File: config.mk
export PLATFORM = asap7
export DESIGN_NAME = input_ram_ctrl
export DESIGN_NICKNAME = d
export VERILOG_FILES = /design/src/rtl/om_est_pkg.sv /design/src/rtl/rd_pair_stage.sv /design/src/rtl/input_ram_ctrl.sv
export SDC_FILE = /design/constraint.sdc
export NUM_CORES = 1
export LEC_CHECK = 0
export ABC_AREA = 1
export ABC_CLOCK_PERIOD_IN_PS = 510
export BUFFER_PORTS_ARGS = -buffer_cell BUFx2_ASAP7_75t_R
export CAP_MARGIN = 20
export CORE_ASPECT_RATIO = 0.9
export CORE_MARGIN = 0.75
export CORE_UTILIZATION = 60
export CORNER = TC
export DETAILED_ROUTE_END_ITERATION = 16
export GPL_ROUTABILITY_DRIVEN = 0
export PLACE_DENSITY = 0.88
export SYNTH_ARGS = -nofsm -noshare
export SYNTH_HDL_FRONTEND = slang
export SYNTH_SLANG_ARGS = --single-unit
File: constraint.sdc
# times in ps, capacitances in fF
create_clock -name clk -period 510 [get_ports clk]
set_input_delay 0 -clock clk [delete_from_list [all_inputs] [get_ports clk]]
set_output_delay 0 -clock clk [all_outputs]
set_load 10 [all_outputs]
File: src/rtl/om_est_pkg.sv
// Shared types and defaults for the omega-estimation sample path.
package om_est_pkg;

    localparam int ADDR_WIDTH_DEF = 10;
    localparam int DATA_WIDTH_DEF = 12;
    // Pair count needs one extra bit so that lag=0 (P = N) is representable.
    localparam int PCNT_WIDTH_DEF = ADDR_WIDTH_DEF + 1;

    typedef enum logic [1:0] {
        ST_IDLE    = 2'd0,
        ST_CAPTURE = 2'd1,
        ST_READ    = 2'd2,
        ST_DRAIN   = 2'd3
    } state_e;

    function automatic int pcnt_width(input int addr_width);
        return addr_width + 1;
    endfunction

endpackage

File: src/rtl/rd_pair_stage.sv
// Two-stage read pipeline: p1 (RAM address registered, data on ram_dout_*)
// followed by the m_* output registers.
//
// Handshake: a pair transfers on a cycle where m_valid && m_ready. m_valid,
// once high, stays high and m_data_*/m_last stay stable until that transfer.
// adv = !m_valid || m_ready: the whole pipe moves only when the output
// register is empty or being emptied this cycle.
module rd_pair_stage
    import om_est_pkg::*;
#(
    parameter int DATA_WIDTH = DATA_WIDTH_DEF
) (
    input  logic                  clk,
    input  logic                  rst_n,
    input  logic                  issue,
    input  logic                  issue_last,
    input  logic [DATA_WIDTH-1:0] ram_dout_a,
    input  logic [DATA_WIDTH-1:0] ram_dout_b,
    input  logic                  m_ready,
    output logic                  adv,
    output logic                  m_valid,
    output logic [DATA_WIDTH-1:0] m_data_a,
    output logic [DATA_WIDTH-1:0] m_data_b,
    output logic                  m_last
);

    logic                  p1_valid_q, p1_valid_d;
    logic                  p1_last_q,  p1_last_d;
    logic                  m_valid_q,  m_valid_d;
    logic                  m_last_q,   m_last_d;
    logic [DATA_WIDTH-1:0] m_data_a_q, m_data_a_d;
    logic [DATA_WIDTH-1:0] m_data_b_q, m_data_b_d;

    assign adv = !m_valid_q || m_ready;

    // Advance p1 -> out and accept a new issue into p1, or hold everything.
    always_comb begin
        p1_valid_d = p1_valid_q;
        p1_last_d  = p1_last_q;
        m_valid_d  = m_valid_q;
        m_last_d   = m_last_q;
        m_data_a_d = m_data_a_q;
        m_data_b_d = m_data_b_q;
        if (adv) begin
            m_valid_d = p1_valid_q;
            m_last_d  = p1_last_q;
            // Data only moves with a real beat, so idle outputs stay quiet.
            if (p1_valid_q) begin
                m_data_a_d = ram_dout_a;
                m_data_b_d = ram_dout_b;
            end
            p1_valid_d = issue;
            p1_last_d  = issue && issue_last;
        end
    end

    // Pipeline registers with synchronous active-low reset.
    always_ff @(posedge clk) begin
        if (!rst_n) begin
            p1_valid_q <= 1'b0;
            p1_last_q  <= 1'b0;
            m_valid_q  <= 1'b0;
            m_last_q   <= 1'b0;
            m_data_a_q <= '0;
            m_data_b_q <= '0;
        end else begin
            p1_valid_q <= p1_valid_d;
            p1_last_q  <= p1_last_d;
            m_valid_q  <= m_valid_d;
            m_last_q   <= m_last_d;
            m_data_a_q <= m_data_a_d;
            m_data_b_q <= m_data_b_d;
        end
    end

    assign m_valid  = m_valid_q;
    assign m_data_a = m_data_a_q;
    assign m_data_b = m_data_b_q;
    assign m_last   = m_last_q;

endmodule

File: src/rtl/input_ram_ctrl.sv
// Sample RAM sequencer: captures one frame of N = 2**ADDR_WIDTH samples, then
// replays it as (x[k], x[k+lag]) pairs for the lag correlator.
//
// Handshakes: input samples transfer on s_valid && s_ready; output pairs
// transfer on m_valid && m_ready, with m_valid/m_data_*/m_last held stable
// until accepted.
module input_ram_ctrl
    import om_est_pkg::*;
#(
    parameter int ADDR_WIDTH = ADDR_WIDTH_DEF,
    parameter int DATA_WIDTH = DATA_WIDTH_DEF
) (
    input  logic                  clk,
    input  logic                  rst_n,
    input  logic                  start,
    input  logic [ADDR_WIDTH-1:0] lag,
    input  logic                  s_valid,
    input  logic [DATA_WIDTH-1:0] s_data,
    output logic                  s_ready,
    output logic                  ram_we,
    output logic [ADDR_WIDTH-1:0] ram_addr_a,
    output logic [ADDR_WIDTH-1:0] ram_addr_b,
    output logic [DATA_WIDTH-1:0] ram_din_a,
    input  logic [DATA_WIDTH-1:0] ram_dout_a,
    input  logic [DATA_WIDTH-1:0] ram_dout_b,
    output logic                  m_valid,
    output logic [DATA_WIDTH-1:0] m_data_a,
    output logic [DATA_WIDTH-1:0] m_data_b,
    output logic                  m_last,
    input  logic                  m_ready,
    output logic                  busy,
    output logic                  done,
    output state_e                dbg_state
);

    localparam int PW = pcnt_width(ADDR_WIDTH);
    localparam logic [ADDR_WIDTH-1:0] IDX_LAST = '1;

    state_e                state_q,  state_d;
    logic [ADDR_WIDTH-1:0] wr_idx_q, wr_idx_d;
    logic [ADDR_WIDTH-1:0] rd_idx_q, rd_idx_d;
    logic [ADDR_WIDTH-1:0] p1_idx_q, p1_idx_d;
    logic [ADDR_WIDTH-1:0] lag_q,    lag_d;
    logic                  done_q,   done_d;

    logic [PW-1:0]         pair_cnt;
    logic [PW-1:0]         last_idx;
    logic                  issue;
    logic                  issue_last;
    logic                  adv;
    logic [ADDR_WIDTH-1:0] rd_sel;

    // P = N - lag; lag=0 gives the full frame (power mode).
    assign pair_cnt   = (PW'(1) << ADDR_WIDTH) - PW'(lag_q);
    assign last_idx   = pair_cnt - PW'(1);
    assign issue      = (state_q == ST_READ);
    assign issue_last = (PW'(rd_idx_q) == last_idx);

    // Next-state, counters and lag latch.
    always_comb begin
        state_d  = state_q;
        wr_idx_d = wr_idx_q;
        rd_idx_d = rd_idx_q;
        p1_idx_d = p1_idx_q;
        lag_d    = lag_q;
        done_d   = 1'b0;
        case (state_q)
            ST_IDLE: begin
                if (start) begin
                    lag_d    = lag;
                    wr_idx_d = '0;
                    state_d  = ST_CAPTURE;
                end
            end
            ST_CAPTURE: begin
                if (s_valid) begin
                    wr_idx_d = wr_idx_q + ADDR_WIDTH'(1);
                    if (wr_idx_q == IDX_LAST) begin
                        rd_idx_d = '0;
                        state_d  = ST_READ;
                    end
                end
            end
            ST_READ: begin
                if (adv) begin
                    p1_idx_d = rd_idx_q;
                    rd_idx_d = rd_idx_q + ADDR_WIDTH'(1);
                    if (issue_last) begin
                        state_d = ST_DRAIN;
                    end
                end
            end
            ST_DRAIN: begin
                if (m_valid && m_last && m_ready) begin
                    done_d  = 1'b1;
                    state_d = ST_IDLE;
                end
            end
            default: state_d = ST_IDLE;
        endcase
    end

    // State and counter registers; RAM contents are not affected by reset.
    always_ff @(posedge clk) begin
        if (!rst_n) begin
            state_q  <= ST_IDLE;
            wr_idx_q <= '0;
            rd_idx_q <= '0;
            p1_idx_q <= '0;
            lag_q    <= '0;
            done_q   <= 1'b0;
        end else begin
            state_q  <= state_d;
            wr_idx_q <= wr_idx_d;
            rd_idx_q <= rd_idx_d;
            p1_idx_q <= p1_idx_d;
            lag_q    <= lag_d;
            done_q   <= done_d;
        end
    end

    // While the pipe is stalled the RAM is re-pointed at the index already
    // sitting in p1, so the re-registered read returns the same data rather
    // than the next (not yet issued) sample.
    assign rd_sel     = adv ? rd_idx_q : p1_idx_q;
    assign ram_addr_a = (state_q == ST_CAPTURE) ? wr_idx_q : rd_sel;
    assign ram_addr_b = rd_sel + lag_q;

    assign s_ready   = (state_q == ST_CAPTURE);
    assign ram_we    = s_ready && s_valid;
    assign ram_din_a = s_ready ? s_data : '0;
    assign busy      = (state_q != ST_IDLE);
    assign done      = done_q;
    assign dbg_state = state_q;

    rd_pair_stage #(
        .DATA_WIDTH (DATA_WIDTH)
    ) u_rd_pair_stage (
        .clk        (clk),
        .rst_n      (rst_n),
        .issue      (issue),
        .issue_last (issue_last),
        .ram_dout_a (ram_dout_a),
        .ram_dout_b (ram_dout_b),
        .m_ready    (m_ready),
        .adv        (adv),
        .m_valid    (m_valid),
        .m_data_a   (m_data_a),
        .m_data_b   (m_data_b),
        .m_last     (m_last)
    );

endmodule

==> run metrics, run 1 <==
CP Launch Type=flop; Total Routing Usage GR=12.5%; Synth Register Bits=71; Net Sw Frac=44.3%; router iterations before antenna repair=4; Slew Limit Fails=0; outcome=finished, final reports clean; min Tclk post-route=442 ps; Core Rows=35; worst skew pair latency=64 ps; nets=754; Min-Delay Path Class=input pin to flop; CP max stage delay=67 ps; Worst EP required=510 ps; core area=102 sq um; Int Power=390 uW; Worst-Margin Slew=190 ps; largest net degree at the start of global routing=55; Mapped Nets=581; drt drc=0; clock share of power=21.4%; Post-DRT Antenna Nets=0; CTS Buf Count=9; CTS H-tree lvls=3; DIE AREA=138 sq um; I/O pin count=115; CTS Hold Bufs=63; Vias=5296; IO buf count=114; Via density=6.82; yosys warns=1; Hold Crit Depth=4; clk sinks=71; sw power=310 uW; CP max FO=19; Die X=12.3 um; fin crit share=86.6%; Clock Skew=4.60 ps; CP max-delay cell=DFFHQNx1; crit path cell chain=NOR2x2 -> NOR2x1 -> AOI21x1 -> INVx2 -> FAx1 -> NAND3x1 -> AOI21x1 -> AOI21x1 -> NOR2x1 -> XOR2x1 -> BUFx2; RSZ-0062 raised after global routing=false; Gate power share=47.2%; Setup Fix Bufs, Post-CTS=0; die height=11.2 um; Setup CP Type=flop to primary output; fin util=77.3%; sequential-to-total area share from yosys stat=32.8%; crit path capture type=primary output; gr ovfl total=0; Ant. Diodes=0; Async SR Flop Fraction=0%; Initial Utilization=61.8%; CTS tree=done; Max Cap Viol=0; Fin Hold WS=2.82 ps; Syn-to-layout area delta=25.2%; mean post-synth cell area=0.119 sq um; WL per Instance=1.80 um; HPWL Detailed=989 um; TNS Setup=0 ps; drt total wl=1400 um; Hold Violations, Final=0; share of cells above drive strength 1=43.8%; clock root cell=BUFx4; CTS clk-pin slew, worst paths=24 ps; final number of setup-violating endpoints=0; Slew HR=40.7%; highest clock rate=2260 MHz; Crit path top cell by count=AOI21x1; PwrDens=8880 mW/mm^2; post-synthesis cell count=529; clock buffer depth=2; PostCTS Resize Cnt=0; Post-Syn Area=63.1 sq um; CP Data Arrival Time=442 ps; first-pass GRT wire length=2250 um; VDD IR-drop max=6.21 mV; Iteration-0 DRC Markers=110; register share of total power=31.4%; vias in the first global route=5061; ys flop type=DFFHQNx1; R2R depth=9; synth unique cells=35; P_leak=0.0749 uW
## cell usage in the layout, fill, tap and decap left out, types with 30 or more instances in the layout
cell type,Yosys,final
AND3x1,30,30
AO21x1,32,32
AOI21x1,32,32
BUFx2,21,184
DFFHQNx1,71,71
INVx1,82,82
NAND2x1,50,50
NOR2x1,41,41
OA211x2,34,34
## worst max-delay path, delay by kind of cell (launching register included)
kind	cells	cell delay, ps
AND/OR/NAND/NOR	4	131
adder cells (fa/ha/maj)	1	29
flip-flops	1	67
AO/OA/AOI/OAI	3	64
XOR/XNOR	1	26
buffers and inverters	2	57
## cells in the mapped netlist (2+ instances only)
library cell | number | area (sq um)
NAND2x2 | 3 | 0.437
NAND3x1 | 5 | 0.802
NOR3x1 | 2 | 0.321
XOR2x2 | 11 | 1.76
OAI21x1 | 16 | 1.87
NOR2x2 | 6 | 0.875
AND2x2 | 10 | 0.875
NOR2x1 | 41 | 3.59
OA211x2 | 34 | 3.97
AO21x1 | 32 | 2.80
BUFx12f | 2 | 0.525
XOR2x1 | 3 | 0.525
AOI21x1 | 32 | 3.73
INVx2 | 7 | 0.408
INVx1 | 82 | 3.59
INVx6 | 2 | 0.233
OR3x1 | 25 | 2.19
XNOR2x2 | 5 | 0.802
OA21x2 | 25 | 2.55
NAND2x1 | 50 | 4.37
AND4x1 | 3 | 0.306
DFFHQNx1 | 71 | 20.7
AND3x1 | 30 | 2.62
BUFx2 | 21 | 1.53
## power by group through the flow
stage | clock (uW) | sequential [uW] | combinational, uW
final | 150 | 220 | 331
after global routing | 155 | 221 | 341
after CTS | 151 | 220 | 329
after detailed placement | 0 | 227 | 318
after global placement | 0 | 226 | 316
after floorplan | 0 | 220 | 277
## state kept, by name, indices dropped and copies added, names as in the netlist
signal                      cells
u_rd_pair_stage.m_data_a       12
u_rd_pair_stage.m_data_b       12
lag_q                          10
p1_idx_q                       10
rd_idx_q                       10
wr_idx_q                       10
dbg_state                       2
done                            1
u_rd_pair_stage.m_last          1
u_rd_pair_stage.m_valid         1
u_rd_pair_stage.p1_last_q       1
u_rd_pair_stage.p1_valid_q      1
## cell families (layout without fill, tap and decap cells)
| group | after synthesis | in the layout | synth area share, % |
|---|---|---|---|
| AO/OA/AOI/OAI | 141 | 141 | 24.2 |
| buffers and inverters | 117 | 295 | 10.6 |
| adder cells (fa/ha/maj) | 2 | 2 | 0.532 |
| XOR/XNOR | 20 | 20 | 5.18 |
| flip-flops | 71 | 71 | 32.8 |
| AND/OR/NAND/NOR | 178 | 178 | 26.7 |
## stage by stage
stage	worst slack [ps]	power (uW)	instances	area [sq um]
5_1_grt	50.7	717	777	78.9
6_report	68.4	701	777	78.9
3_3_place_gp	148	542	692	71.5
2_1_floorplan	134	497	529	63.1
4_1_cts	68.8	699	771	78.5
3_5_place_dp	142	545	692	71.5
## worst paths after layout
path	startpoint	endpoint	slack, ps
worst min register to register	wr_idx_q[9]	wr_idx_q[9]	52
worst max register to register	dbg_state[0]	rd_idx_q[5]	147
worst max-delay path	u_rd_pair_stage.m_valid	ram_addr_b[8]	68
worst min-delay path	ram_dout_a[4]	u_rd_pair_stage.m_data_a[4]	3
## routing by layer
metal	track usage, %	vias to the layer above	wire [um]
M4	3.92	85	151
M1	-	2062	-
M2	26.9	2765	475
M6	0	0	0
M3	26.3	384	720
M5	3.15	0	53
M7	0	-	0
## final cells by class
| cell class | instances | area (sq um) |
|---|---|---|
| Tap cell | 70 | 2.04 |
| Multi-Input combinational cell | 341 | 35.7 |
| Clock buffer | 13 | 2.07 |
| Inverter | 93 | 4.52 |
| Fill cell | 451 | 23.1 |
| Clock inverter | 3 | 0.321 |
| Sequential cell | 71 | 20.7 |
| Timing Repair Buffer | 186 | 13.6 |
Power figures use the tool's default switching activity.
==> run 2, diff against run 1 <==
--- a/config.mk
+++ b/config.mk
@@ -13,9 +13,11 @@
 export CORE_MARGIN = 0.75
 export CORE_UTILIZATION = 60
 export CORNER = TC
+export CTS_BUF_LIST = BUFx4_ASAP7_75t_R BUFx8_ASAP7_75t_R
 export DETAILED_ROUTE_END_ITERATION = 16
 export GPL_ROUTABILITY_DRIVEN = 0
 export PLACE_DENSITY = 0.88
+export REMOVE_ABC_BUFFERS = 1
 export SYNTH_ARGS = -nofsm -noshare
 export SYNTH_HDL_FRONTEND = slang
 export SYNTH_SLANG_ARGS = --single-unit
==> run 2 against run 1 <==
Against the previous run: critical endpoint unchanged; register-to-register slack lost 31 ps; sequential power is essentially flat; hold slack lost 1.1 ps; critical path type unchanged; power shrank 5.8%; setup slack lost 4.2 ps.
==> run metrics, run 2 (synthesis results as in run 1) <==
TNS Setup=0 ps; CP Data Arrival Time=446 ps; router iterations before antenna repair=4; WL per Instance=1.88 um; Post-DRT Antenna Nets=0; outcome=finished, final reports clean; P_leak=0.0735 uW; Total Routing Usage GR=13.3%; Die X=12.3 um; gr ovfl total=0; core area=102 sq um; CP Launch Type=flop; PwrDens=8420 mW/mm^2; Slew HR=41.1%; CTS H-tree lvls=3; Max Cap Viol=0; Vias=5329; clock share of power=16.3%; first-pass GRT wire length=2350 um; Hold Violations, Final=0; footprint of the multi-input gates=35.7 sq um; CTS Buf Count=9; clock buffer depth=2; IO buf count=114; Core Rows=35; Syn-to-layout area delta=24.4%; Seq. cell area=20.7 sq um; Clock Skew=4.12 ps; Fin Hold WS=1.67 ps; final number of setup-violating endpoints=0; die height=11.2 um; RSZ-0062 raised after global routing=false; Fillers=446; CTS tree=done; R2R Setup Slk=116 ps; Int Power=346 uW; Iteration-0 DRC Markers=90; Slew Limit Fails=0; sw power=314 uW; Min-Delay Path Class=input pin to flop; commonest non-fill, non-tap cells in the layout=186 x BUFx2, 82 x INVx1, 71 x DFFHQNx1, 50 x NAND2x1, 41 x NOR2x1; Worst-Margin Slew=188 ps; CTS clk-pin slew, worst paths=25 ps; Setup Fix Bufs, Post-CTS=0; largest net degree at the start of global routing=55; VDD IR-drop max=5.60 mV; Net Sw Frac=47.5%; M3 Routed Length=739 um; Via density=6.84; M4 Wirelength=171 um; min Tclk post-route=446 ps; nets=756; highest clock rate=2240 MHz; register share of total power=33.5%; DIE AREA=138 sq um; share of cells above drive strength 1=44.0%; fin util=76.8%; clock root cell=BUFx4; fin crit share=87.4%; Setup CP Type=flop to primary output; HPWL Detailed=988 um; vias in the first global route=5076; commonest non-fill, non-tap cell in the layout=BUFx2; Ant. Diodes=0; Initial Utilization=61.8%; Gate power share=50.2%; drt drc=0; drt total wl=1470 um; worst skew pair latency=65 ps; Worst EP required=510 ps; clk sinks=71; I/O pin count=115; M2 WL=484 um; CP max FO=19; crit path capture type=primary output
-- run 2: per-layer routing --
layer	GRT usage, %	part of all wire (%)	up-vias
M1	-	-	2068
M2	27.9	33	2786
M3	28.0	50	379
M4	4.01	12	96
M5	4.62	4.9	0
M6	0	0	0
M7	0	0	-
-- run 2: final timing paths --
kind | start | endpoint | cells past startpoint
max reg2reg | dbg_state[0] | wr_idx_q[9] | 9
max | u_rd_pair_stage.m_valid | ram_addr_b[8] | 11
min | ram_dout_b[9] | u_rd_pair_stage.m_data_b[9] | 4
min reg2reg | wr_idx_q[9] | wr_idx_q[9] | 1
-- run 2: per-stage QoR --
step	total power (uW)	instance area [sq um]	setup WS (ps)	cells
6_report	660	78.4	64.1	779
5_1_grt	675	78.4	43.8	779
4_1_cts	656	78.4	63.8	778
3_5_place_dp	545	71.4	117	691
3_3_place_gp	542	71.4	129	691
2_1_floorplan	484	60.9	64.9	505
-- run 2: power groups by stage --
| stage | clock (uW) | combinational [uW] | sequential [uW] |
|---|---|---|---|
| CTS | 107 | 328 | 220 |
| floorplan | 0 | 257 | 227 |
| global route | 112 | 341 | 222 |
| global placement | 0 | 314 | 227 |
| detailed placement | 0 | 317 | 228 |
| finish | 108 | 331 | 221 |
-- run 2: final cells by class --
type	instances	area share [%]
multi-input combinational	341	45.5
sequential	71	26.4
timing repair buffer	188	17.5
inverter	93	5.76
tap	70	2.60
clock buffer	10	1.30
clock inverter	6	0.948
-- run 2: critical path: stages (launching register included) --
cell and delay, ps:
DFFHQNx1 68, NOR2x2 51, NOR2x1 32, AOI21x1 24, INVx2 21, FAx1 30
NAND3x1 32, AOI21x1 23, AOI21x1 17, NOR2x1 15, XOR2x1 25, BUFx2 36
-- run 2: repair_timing --
item,in CTS,in global routing
hold buffers,71,1
resized for setup,0,0
endpoints found under the setup margin,0,0
endpoints found under the hold margin,38,1
==> run 3, diff against run 2 <==
--- a/config.mk
+++ b/config.mk
@@ -6,17 +6,17 @@
 export NUM_CORES = 1
 export LEC_CHECK = 0
 export ABC_AREA = 1
-export ABC_CLOCK_PERIOD_IN_PS = 510
+export ABC_CLOCK_PERIOD_IN_PS = 420
 export BUFFER_PORTS_ARGS = -buffer_cell BUFx2_ASAP7_75t_R
 export CAP_MARGIN = 20
 export CORE_ASPECT_RATIO = 0.9
-export CORE_MARGIN = 0.75
-export CORE_UTILIZATION = 60
+export CORE_MARGIN = 1
+export CORE_UTILIZATION = 56
 export CORNER = TC
 export CTS_BUF_LIST = BUFx4_ASAP7_75t_R BUFx8_ASAP7_75t_R
 export DETAILED_ROUTE_END_ITERATION = 16
 export GPL_ROUTABILITY_DRIVEN = 0
-export PLACE_DENSITY = 0.88
+export PLACE_DENSITY = 0.83
 export REMOVE_ABC_BUFFERS = 1
 export SYNTH_ARGS = -nofsm -noshare
 export SYNTH_HDL_FRONTEND = slang
==> constraint.sdc (replaced) <==
# times in ps, capacitances in fF
create_clock -name clk -period 420 [get_ports clk]
set_input_delay 0 -clock clk [delete_from_list [all_inputs] [get_ports clk]]
set_output_delay 0 -clock clk [all_outputs]
set_load 10 [all_outputs]
==> run 3 against run 2 <==
Against the previous run: via count down 3.1%; global-route usage down 2.6 points; wire length decreased by 3.5%; die area grew 15%; sequential share of layout area shrank 0.059 points; final cell count up 0.51%; largest cell class unchanged.
==> run metrics, run 3 (synthesis results as in run 1) <==
vias in the first global route=4889; Max Cap Viol=0; DIE AREA=159 sq um; Gate power share=50.8%; Syn-to-layout area delta=24.6%; outcome=finished, final reports clean; Die X=13.2 um; final number of setup-violating endpoints=0; clock share of power=15.8%; I/O pin count=115; min Tclk post-route=401 ps; Hold Violations, Final=0; fin crit share=95.6%; Place WS=63.3 ps; CP Data Arrival Time=401 ps; Core Rows=36; PwrDens=10100 mW/mm^2; CP Launch Type=flop; Via density=6.60; Min-Delay Path Class=input pin to flop; Net Sw Frac=46.6%; drt drc=0; clock root cell=BUFx4; WL per Instance=1.81 um; clock buffer depth=2; drt total wl=1420 um; IO buf count=114; CTS Buf Count=9; core area=108 sq um; Fin Hold WS=1.78 ps; Slew Limit Fails=0; highest clock rate=2490 MHz; Clock Skew=4.90 ps; Worst-Margin Slew=172 ps; Iteration-0 DRC Markers=84; commonest non-fill, non-tap cell in the layout=BUFx2; worst skew pair latency=64 ps; Vias=5164; Ant. Diodes=0; nets=758; CTS clk-pin slew, worst paths=23 ps; Final WS setup=18.7 ps; commonest non-fill, non-tap cells in the layout=177 x BUFx2, 81 x INVx1, 71 x DFFHQNx1, 50 x NAND2x1, 41 x NOR2x1; first-pass GRT wire length=2240 um; Total Routing Usage GR=10.7%; gr ovfl total=0; TNS Setup=0 ps; Int Power=425 uW; Slew HR=46.2%; die height=12.1 um; VDD IR-drop max=6.04 mV; share of cells above drive strength 1=44.3%; Post-DRT Antenna Nets=0; Setup CP Type=flop to primary output; RSZ-0062 raised after global routing=false; HPWL Detailed=1030 um; crit path capture type=primary output; register share of total power=33.4%; Worst EP required=420 ps; clk sinks=71; CTS H-tree lvls=3; CTS tree=done; sw power=371 uW; largest net degree at the start of global routing=54; P_leak=0.0748 uW; router iterations before antenna repair=3; Initial Utilization=58.3%; CP max FO=10; Fillers=533
==> run 3: worst paths after layout <==
| kind | slack [ps] | cells past startpoint | from | to |
|---|---|---|---|---|
| max reg2reg | 53 | 8 | u_rd_pair_stage.m_valid | rd_idx_q[4] |
| min reg2reg | 51 | 1 | wr_idx_q[9] | wr_idx_q[9] |
| max | 19 | 10 | u_rd_pair_stage.m_valid | ram_addr_b[9] |
| min | 2 | 4 | ram_dout_b[11] | u_rd_pair_stage.m_data_b[11] |
==> run 3: final cells by class <==
cell class / count / area [sq um] / share of cell area (%)
Clock buffer: 11 / 1.12 / 1.43
Clock inverter: 5 / 0.408 / 0.519
Inverter: 93 / 4.53 / 5.77
Multi-Input combinational cell: 341 / 35.7 / 45.4
Sequential cell: 71 / 20.7 / 26.3
Tap cell: 72 / 2.10 / 2.67
Timing Repair Buffer: 190 / 14.1 / 17.9
==> run 3: layer usage <==
metal	wire length, um	track usage (%)	up-vias
M1	-	-	2071
M2	511	23.6	2654
M3	677	21.0	346
M4	150	3.74	91
M5	75	3.96	2
M6	0	0	0
M7	0	0	-
==> run 3: power by group through the flow <==
stage	combinational [uW]	sequential, uW	clock (uW)
global placement	387	275	0
floorplan	311	276	0
finish	404	266	126
global route	417	268	133
detailed placement	389	275	0
CTS	401	266	127
==> run 3: stage by stage <==
step	power, uW	util [%]	cell area [sq um]	std cells
final	797	72.7	78.6	783
after detailed placement	665	66.5	71.9	698
after floorplan	587	-	60.9	505
after global placement	661	66.5	71.9	698
after global routing	818	72.7	78.6	783
after CTS	795	71.8	77.7	772
==> run 3: critical path, cell delays in order (launching register included) <==
cell and delay (ps):
DFFHQNx1 64, NOR2x2 31, BUFx4f 35, NOR2x1 22, AOI21x1 31, XOR2x2 38
NAND2x1 22, NOR3x1 17, AOI21x1 19, XOR2x1 23, BUFx3 31
==> run 3: repair_timing <==
action,4_1_cts,5_1_grt
setup buffers,0,4
hold buffers,58,7
endpoints found under the setup margin,0,4
gates resized for setup,0,4
hold endpoints to repair,39,7
